**src/rtl/diffeq_job_sequencer_pkg.sv**
```systemverilog
// rtl/diffeq_job_sequencer_pkg.sv - shared widths and FSM encoding for the diffeq job sequencer
package diffeq_job_sequencer_pkg;

  localparam int DEF_DATA_WIDTH     = 32;
  localparam int DEF_JOB_ADDR_WIDTH = 4;
  localparam int DEF_STEP_WIDTH     = 16;
  localparam int DEF_MAX_STEPS      = 1000;

  typedef enum logic [2:0] {
    S_IDLE  = 3'd0,
    S_FETCH = 3'd1,
    S_CLEAR = 3'd2,
    S_RUN   = 3'd3,
    S_EMIT  = 3'd4,
    S_FIN   = 3'd5
  } seq_state_e;

endpackage

```
**src/rtl/diffeq_job_table.sv**
```systemverilog
// rtl/diffeq_job_table.sv - job table: synchronous write, combinational read, {a, dx} per entry
module diffeq_job_table #(
  parameter int ADDR_WIDTH = 4,
  parameter int DATA_WIDTH = 32
) (
  input  logic                    clk,
  input  logic                    we_i,
  input  logic [ADDR_WIDTH-1:0]   waddr_i,
  input  logic [2*DATA_WIDTH-1:0] wdata_i,
  input  logic [ADDR_WIDTH-1:0]   raddr_i,
  output logic [2*DATA_WIDTH-1:0] rdata_o
);

  // No reset: job contents must survive a sequencer reset.
  logic [2*DATA_WIDTH-1:0] mem_q [2**ADDR_WIDTH];

  always_ff @(posedge clk) begin
    if (we_i) begin
      mem_q[waddr_i] <= wdata_i;
    end
  end

  assign rdata_o = mem_q[raddr_i];

endmodule

```
**src/rtl/diffeq_job_sequencer.sv**
```systemverilog
// rtl/diffeq_job_sequencer.sv - runs a table of (a, dx) jobs through the diffeq solver and returns results
module diffeq_job_sequencer
  import diffeq_job_sequencer_pkg::*;
#(
  parameter int DATA_WIDTH     = DEF_DATA_WIDTH,
  parameter int JOB_ADDR_WIDTH = DEF_JOB_ADDR_WIDTH,
  parameter int STEP_WIDTH     = DEF_STEP_WIDTH,
  parameter int MAX_STEPS      = DEF_MAX_STEPS
) (
  input  logic                      clk,
  input  logic                      reset,
  input  logic                      job_we,
  input  logic [JOB_ADDR_WIDTH-1:0] job_addr,
  input  logic [DATA_WIDTH-1:0]     job_a,
  input  logic [DATA_WIDTH-1:0]     job_dx,
  input  logic [JOB_ADDR_WIDTH:0]   num_jobs,
  input  logic                      start,
  output logic                      busy,
  output logic                      done,
  output logic                      solver_reset,
  output logic [DATA_WIDTH-1:0]     aport,
  output logic [DATA_WIDTH-1:0]     dxport,
  input  logic [DATA_WIDTH-1:0]     xport,
  input  logic [DATA_WIDTH-1:0]     yport,
  input  logic [DATA_WIDTH-1:0]     uport,
  output logic                      res_valid,
  input  logic                      res_ready,
  output logic [JOB_ADDR_WIDTH-1:0] res_idx,
  output logic [DATA_WIDTH-1:0]     res_y,
  output logic [DATA_WIDTH-1:0]     res_u,
  output logic [STEP_WIDTH-1:0]     res_steps,
  output logic                      res_timeout
);

  localparam logic [JOB_ADDR_WIDTH:0] NUM_ENTRIES = {1'b1, {JOB_ADDR_WIDTH{1'b0}}};
  localparam logic [STEP_WIDTH-1:0]   LAST_STEP   = STEP_WIDTH'(MAX_STEPS - 1);

  seq_state_e                state_q, state_d;
  logic [JOB_ADDR_WIDTH-1:0] idx_q, idx_d;
  logic [JOB_ADDR_WIDTH-1:0] last_q, last_d;
  logic [STEP_WIDTH-1:0]     steps_q, steps_d;
  logic [DATA_WIDTH-1:0]     a_q, a_d;
  logic [DATA_WIDTH-1:0]     dx_q, dx_d;
  logic [DATA_WIDTH-1:0]     y_q, y_d;
  logic [DATA_WIDTH-1:0]     u_q, u_d;
  logic                      timeout_q, timeout_d;

  logic                      tbl_we;
  logic [2*DATA_WIDTH-1:0]   tbl_rdata;

  assign tbl_we = job_we && (state_q == S_IDLE);

  diffeq_job_table #(
    .ADDR_WIDTH (JOB_ADDR_WIDTH),
    .DATA_WIDTH (DATA_WIDTH)
  ) u_table (
    .clk     (clk),
    .we_i    (tbl_we),
    .waddr_i (job_addr),
    .wdata_i ({job_a, job_dx}),
    .raddr_i (idx_q),
    .rdata_o (tbl_rdata)
  );

  always_comb begin
    state_d   = state_q;
    idx_d     = idx_q;
    last_d    = last_q;
    steps_d   = steps_q;
    a_d       = a_q;
    dx_d      = dx_q;
    y_d       = y_q;
    u_d       = u_q;
    timeout_d = timeout_q;

    unique case (state_q)
      S_IDLE: begin
        if (start) begin
          if (num_jobs == '0) begin
            state_d = S_FIN;
          end else begin
            // A count of exactly 2**W wraps to all-ones below, matching the clamp.
            last_d  = (num_jobs > NUM_ENTRIES) ? '1
                                               : num_jobs[JOB_ADDR_WIDTH-1:0] - 1'b1;
            idx_d   = '0;
            state_d = S_FETCH;
          end
        end
      end
      S_FETCH: begin
        a_d     = tbl_rdata[2*DATA_WIDTH-1:DATA_WIDTH];
        dx_d    = tbl_rdata[DATA_WIDTH-1:0];
        state_d = S_CLEAR;
      end
      S_CLEAR: begin
        steps_d = '0;
        state_d = S_RUN;
      end
      S_RUN: begin
        if (xport >= a_q) begin
          y_d       = yport;
          u_d       = uport;
          timeout_d = 1'b0;
          state_d   = S_EMIT;
        end else if (steps_q == LAST_STEP) begin
          steps_d   = steps_q + 1'b1;
          y_d       = yport;
          u_d       = uport;
          timeout_d = 1'b1;
          state_d   = S_EMIT;
        end else begin
          steps_d = steps_q + 1'b1;
        end
      end
      S_EMIT: begin
        if (res_ready) begin
          if (idx_q == last_q) begin
            state_d = S_FIN;
          end else begin
            idx_d   = idx_q + 1'b1;
            state_d = S_FETCH;
          end
        end
      end
      S_FIN: begin
        state_d = S_IDLE;
      end
      default: begin
        state_d = S_IDLE;
      end
    endcase
  end

  always_ff @(posedge clk) begin
    if (reset) begin
      state_q   <= S_IDLE;
      idx_q     <= '0;
      last_q    <= '0;
      steps_q   <= '0;
      a_q       <= '0;
      dx_q      <= '0;
      y_q       <= '0;
      u_q       <= '0;
      timeout_q <= 1'b0;
    end else begin
      state_q   <= state_d;
      idx_q     <= idx_d;
      last_q    <= last_d;
      steps_q   <= steps_d;
      a_q       <= a_d;
      dx_q      <= dx_d;
      y_q       <= y_d;
      u_q       <= u_d;
      timeout_q <= timeout_d;
    end
  end

  assign busy         = (state_q != S_IDLE);
  assign done         = (state_q == S_FIN);
  assign solver_reset = reset || (state_q == S_CLEAR);
  assign res_valid    = (state_q == S_EMIT);
  assign aport        = a_q;
  assign dxport       = dx_q;
  assign res_idx      = idx_q;
  assign res_y        = y_q;
  assign res_u        = u_q;
  assign res_steps    = steps_q;
  assign res_timeout  = timeout_q;

endmodule
```
**config.mk**
```make
export PLATFORM = ihp-sg13g2
export DESIGN_NAME = diffeq_job_sequencer
export DESIGN_NICKNAME = d
export VERILOG_FILES = /design/src/rtl/diffeq_job_sequencer_pkg.sv /design/src/rtl/diffeq_job_table.sv /design/src/rtl/diffeq_job_sequencer.sv
export SDC_FILE = /design/constraint.sdc
export NUM_CORES = 1
export LEC_CHECK = 0
export BUFFER_PORTS_ARGS = -buffer_cell sg13g2_buf_2
export CAP_MARGIN = 20
export CORE_MARGIN = 24
export CORE_UTILIZATION = 25
export CTS_CLUSTER_DIAMETER = 50
export DETAILED_ROUTE_END_ITERATION = 12
export RECOVER_POWER = 25
export SYNTH_ARGS = -nofsm -noshare
export SYNTH_HDL_FRONTEND = slang
export SYNTH_SLANG_ARGS = --single-unit
```
**constraint.sdc**
```tcl
create_clock -name clk -period 1.95 [get_ports clk]
set_clock_uncertainty 0.2 [all_clocks]
set_input_delay 0.39 -clock clk [delete_from_list [all_inputs] [get_ports clk]]
set_output_delay 0.39 -clock clk [all_outputs]
set_load 0.03 [all_outputs]
```
==> reports/qor.yml, run 1 <==
maxCapViolCount: 0
post-place-ws_ns: -0.8503
whs_ns: 0.09225
tapCellCount: 0
netlist_instances: 3651
synth-seq-cells: 1180
first_global_vias: 37432
clk_latency_ns: 0.46
p_int_w: 0.06770
cts_buffer_depth: 4
crit_buf_inv: 8
cts_max_level: 5
crit_top_cell: "buf_8"
fin_ws_ns: -0.4065
numClockSinks: 1180
switching_power_w: 0.01429
fmax_ghz: 0.4244
gr-total-overflow: 0
clk_pin_slew_ns: 0.02
syn_area_per_cell_um2: 27.32
final_cell_mix: "tiehi (1180), dfrbpq_1 (1175), mux2_1 (1091)"
endpoint_kind: "register"
yosysWarnings: 1
yosys.area.top_type_share_pct: 57.95
max_slew_margin_pct: 80.67
tightest_slew_ns: 0.4848
cts_made_buffers: 231
setup_viol: 792
synth_top_area_cell: "dfrbpq_1"
drtIter0Drc: 1281
layout-drive-gt1-share_pct: 14.63
io_buffer_count: 326
hold_class: "register to register"
via_per_inst: 5.796
slowest_delay_ns: 0.38
swShare_pct: 17.42
slew_viol_final: 0
grt_pass1_wl_um: 317300
netlist_area_um2: 99750
root_buffer: "buf_16"
seqPwrFrac_pct: 54.2
cp.arrival_ns: 2.50
coreArea_um2: 396100
start_util_pct: 25.19
cp-start-kind: "register"
grt_max_degree: 17
wl_um: 221000
syn2layout_area_growth_pct: 29.72
criticalPathCategory: "register to register"
pwr_density_cell_nw_per_um2: 633.8
avgRoutedWirePerCell_um: 37.49
p_comb_share_pct: 10.9
synth_cell_types: 37
dieArea_um2: 462000
leakagePower_nw: 17700
place_hpwl_um: 169400
hold_violations: 0
layout_commonest_cell: "tiehi"
antenna_left: 0
drv_fanout: 1
tritoncts: "done"
fin_crit_ns: 2.357
rows: 166
fin_crit_sh_pct: 120.8
layout.nets: 5958
vdd_drop_max_mv: 11.32
worstPathCellList: "buf_2 > o21ai_1 > buf_8 > nand4_1 > buf_8 > a221oi_1 > buf_8 > nor3_2 > a21oi_2 > buf_8 > buf_16 > buf_2 > buf_8 > mux2_1"
cp_top_family: "buffers and inverters"
clkPwrFrac_pct: 34.9
outcome: "complete, but fails checks"
vias: 34170
rsz0062_at_grt: "yes"
drcViolationCount: 0
violations: "max-fanout violations, negative setup slack"
num_io_pins: 327
synthTopCellsByArea: "dfrbpq_1 (58%), mux2_1 (20%), mux4_1 (12%)"
worstPathMaxFanout: 8
fillers: 24442
crit_required_ns: 2.09
die_h_um: 679.7
ys.flop_type: "dfrbpq_1"
track_usage_pct: 6.028
critPathSlowestCell: "o21ai_1"
antenna_found_initial: 19
die_w_um: 679.7
routabilityCongestion: 0.5153
seq_area_frac_synth_pct: 57.95
first_pass_iters: 5
## metrics by stage
step	TNS (ns)	instance area [um2]	instances	power [W]	util (%)
floorplan	-3.925	108300	4830	0.05054	-
global placement	-65.28	114200	5389	0.05299	28.84
detailed placement	-66.90	114200	5389	0.05336	28.84
CTS	-30.35	129400	5877	0.08228	32.66
global route	-252.14	129400	5893	0.08442	32.67
finish	-63.76	129400	5895	0.08201	32.67
## worst min-delay path: cells and delay by family (launching register included)
kind	cells	cell delay [ns]
compound gates	1	0.05
flops	1	0.17
simple gates	1	0.03
## power by group through the flow
| stage | registers, W | clock network [W] | logic (W) |
|---|---|---|---|
| after detailed placement | 0.0447 | 0 | 0.00865 |
| after global placement | 0.0445 | 0 | 0.00852 |
| after floorplan | 0.0439 | 0 | 0.00666 |
| after global routing | 0.0449 | 0.0298 | 0.00971 |
| after CTS | 0.0445 | 0.0288 | 0.00903 |
| final | 0.0444 | 0.0286 | 0.00896 |
## registers in the layout (all words and copies together) (netlist names)
register,flops
aport,32
dxport,32
last_q,4
res_idx,4
res_steps,16
res_timeout,1
res_u,32
res_y,32
state_q,3
u_table.mem_q,1024
## cell usage after synthesis (all sizes together), types with 11 or more instances
library cell	n
mux4	320
nor4	14
nor2b	150
a22oi	11
nor3	13
mux2	1091
buf	405
nand3	21
o21ai	22
nand2	171
nor2	36
xnor2	11
nand2b	47
inv	19
a21oi	83
dfrbpq	1180
## final timing paths
path	cells past startpoint	slack, ns	to	start
worst max register to register	14	-0.41	res_u[30]	aport[15]
worst max-delay path	14	-0.41	res_u[30]	aport[15]
worst min-delay path	2	0.09	dxport[18]	dxport[18]
worst min register to register	2	0.09	dxport[18]	dxport[18]
## kinds of logic after synthesis
group | share of synthesized area (%)
buffers and inverters | 4.213
other | 0.007276
xor gates and xnor gates | 0.2183
AOI/OAI and AO/OA | 1.262
muxes | 32.07
DFF | 57.95
and+or+nand+nor | 4.283
## routing by layer
metal,global-route usage [%],share of wire [%],wire (um)
Metal2,14.83,55,121400
Metal5,0.01521,0.16,355
Metal3,9.639,44,96290
Metal4,0.09971,1.3,2981
## what timing repair did
action / in CTS / in global routing
setup endpoints to repair: 156 / 173
endpoints found under the hold margin: 446 / 16
hold buffers: 138 / 2
setup buffers: 8 / 16
gates resized for setup: 52 / 55
pin swaps: 6 / 12
cloned: 0 / 0
## final cells by class
type	count	area (um2)	share of cell area [%]
Antenna cell	2	10.89	0.008413
Clock buffer	276	11980	9.254
Clock inverter	66	491.7	0.3800
Inverter	19	110.7	0.08553
Multi-Input combinational cell	2046	37760	29.18
Sequential cell	1180	57820	44.68
Tie cell	1180	8564	6.618
Timing Repair Buffer	1126	12670	9.794
Note: power is estimated with default switching activity, not from simulation.
==> run 2: changes to the inputs <==
--- a/config.mk
+++ b/config.mk
@@ -12,6 +12,7 @@
 export CTS_CLUSTER_DIAMETER = 50
 export DETAILED_ROUTE_END_ITERATION = 12
 export RECOVER_POWER = 25
+export SKIP_CTS_REPAIR_TIMING = 1
 export SYNTH_ARGS = -nofsm -noshare
 export SYNTH_HDL_FRONTEND = slang
 export SYNTH_SLANG_ARGS = --single-unit
==> run 2 against run 1 <==
The flow still finishes with violations (max-fanout violations, negative setup slack). Global-route usage decreased by 0.064 points. Total power barely moved. Via count up 0.35%. Flip-flop and latch count unchanged. Critical path type unchanged. Largest power group unchanged. Combinational power decreased by 0.7%. Routed wire length is essentially flat. Hold slack lost 0.0090 ns. Sequential power barely moved. First-iteration DRC count rose by 2.0%. Design area down 0.24%. Critical path depth did not move. Clock-buffer cell count unchanged.
==> reports/qor.yml, run 2 (synthesis gave the netlist of run 1 again) <==
outcome: "complete, but fails checks"
violations: "max-fanout violations, negative setup slack"
pwr_density_cell_nw_per_um2: 634.8  # +0.16%
vdd_drop_max_mv: 14.25  # +26%
leakagePower_nw: 17710  # about the same
rsz0062_at_grt: "yes"
hold_class: "input pin to register"
grt_use_metal2_pct: 14.56  # -0.26 points
num_io_pins: 327  # unchanged
setup_viol: 444  # -44%
grt.busiest_layer: "Metal2"
vias: 34288  # +0.35%
r2r_slack_ns: -0.45  # -0.04 ns
crit_end: "res_u[28]"
largest_reg_flops: 1024  # unchanged
first_pass_iters: 5  # unchanged
layout.nets: 5956  # -0.034%
grt_pass1_wl_um: 312900  # -1.4%
reg2reg_from: "aport[15]"
routabilityCongestion: 0.5153  # unchanged
layout_commonest_cell: "tiehi"
cp.arrival_ns: 2.53  # +0.03 ns
fmax_ghz: 0.4173  # -1.7%
fin_ws_ns: -0.4466  # -0.04002 ns
worstPathMaxFanout: 8  # unchanged
grt_max_degree: 17  # unchanged
switching_power_w: 0.01427  # -0.14%
swShare_pct: 17.41  # about the same
cts_buffer_depth: 4  # unchanged
tightest_slew_ns: 0.4869  # +0.002111 ns
criticalPathCategory: "register to register"
tapCellCount: 0  # unchanged
die_w_um: 679.7  # unchanged
reg2reg_depth: 14  # unchanged
first_global_vias: 36693  # -2.0%
gr-total-overflow: 0  # unchanged
die_h_um: 679.7  # unchanged
final_cell_mix: "tiehi (1180), dfrbpq_1 (1174), mux2_1 (1091)"
cts_max_level: 5  # unchanged
coreArea_um2: 396100  # unchanged
root_buffer: "buf_16"
hold_violations: 0  # unchanged
numClockSinks: 1180  # unchanged
layout-drive-gt1-share_pct: 14.19  # -0.44 points
maxCapViolCount: 0  # unchanged
track_usage_pct: 5.964  # -0.064 points
drtIter0Drc: 1306  # +2.0%
dieArea_um2: 462000  # unchanged
drcViolationCount: 0  # unchanged
start_util_pct: 25.19  # unchanged
grt_util_metal4_pct: 0.1138  # +0.014 points
cts_made_buffers: 231  # unchanged
clk_latency_ns: 0.46  # about the same
p_int_w: 0.06766  # about the same
io_buffer_count: 326  # unchanged
avgRoutedWirePerCell_um: 37.54  # +0.12%
drv_fanout: 1  # unchanged
p_comb_share_pct: 10.9  # about the same
post-place-ws_ns: -0.8503  # unchanged
antennaDiodeCount: 0  # -2
tritoncts: "done"
crit_required_ns: 2.09  # about the same
fin_crit_sh_pct: 122.9  # +2.1 points
final_util_pct: 32.59  # -0.078 points
largest-register: "u_table.mem_q"
place_hpwl_um: 169400  # unchanged
clk_pin_slew_ns: 0.02  # about the same
slew_viol_final: 0  # unchanged
via_per_inst: 5.820  # +0.41%
syn2layout_area_growth_pct: 29.41
fin_crit_ns: 2.397  # +0.04002 ns
max_slew_margin_pct: 80.58  # -0.084 points
crit_start: "aport[15]"
metal3_usage_pct: 9.626  # -0.013 points
endpoint_kind: "register"
wl_um: 221100  # about the same
antenna_left: 0  # unchanged
seqPwrFrac_pct: 54.2  # about the same
cp-start-kind: "register"
rows: 166  # unchanged
clkPwrFrac_pct: 34.9  # about the same
antenna_found_initial: 20  # +1
reg2reg_to: "res_u[28]"
[run 2: cell types whose count changed in the layout (fill, tap and decap cells not counted), sizes merged]
cell and delta:
buf -1, dlygate4sd3 -1, antennanp -2
[run 2: metrics by stage]
| step | instance area (um2) | hold WS [ns] | total power, W | cells | TNS (ns) |
|---|---|---|---|---|---|
| after global routing | 129100 | 0.003042 | 0.08436 | 5891 | -203.01 |
| after CTS | 126700 | -0.2362 | 0.08201 | 5731 | -34.31 |
| after floorplan | 108300 | 0.08842 | 0.05054 | 4830 | -3.925 |
| final | 129100 | 0.08323 | 0.08194 | 5891 | -44.54 |
| after detailed placement | 114200 | 0.09151 | 0.05336 | 5389 | -66.90 |
| after global placement | 114200 | 0.08850 | 0.05299 | 5389 | -65.28 |
[run 2: power groups by stage]
stage	registers (W)	logic, W	clock network (W)
after global placement	0.0445	0.00852	0
after detailed placement	0.0447	0.00865	0
after global routing	0.0449	0.00965	0.0298
after floorplan	0.0439	0.00666	0
final	0.0444	0.00890	0.0286
after CTS	0.0445	0.00877	0.0288
[run 2: how the worst min path moves through the flow]
stage / from / to / cells past startpoint
6_report: reset / res_timeout / 4
5_1_grt: reset / res_timeout / 4
4_1_cts: job_a[10] / u_table.mem_q[0][42] / 2
3_5_place_dp: dxport[16] / dxport[16] / 2
3_3_place_gp: dxport[18] / dxport[18] / 2
2_1_floorplan: last_q[1] / last_q[1] / 2
[run 2: final cells by class]
cell class,count,area (um2)
clock buffers,276,11980
repair buffers,1124,12390
fillers,24460,267000
tie cells,1180,8564
inverters,19,114.3
clock inverters,66,491.7
multi-input cells,2046,37740
flip-flops and latches,1180,57820
[run 2: layer usage]
metal	wire [um]	vias up
Metal4	2976	26
Metal2	121400	16105
Metal5	213	-
Metal3	96590	382
Metal1	-	17775
[run 2: worst max-delay path: stages, from the launching register on]
cell      delay (ns)
dfrbpq_1        0.17
buf_1           0.08
o21ai_1         0.40
buf_8           0.19
nand4_1         0.13
buf_8           0.14
a221oi_1        0.15
buf_8           0.15
nor3_2          0.04
a21oi_2         0.09
buf_8           0.12
buf_16          0.08
buf_2           0.09
buf_16          0.08
mux2_1          0.15
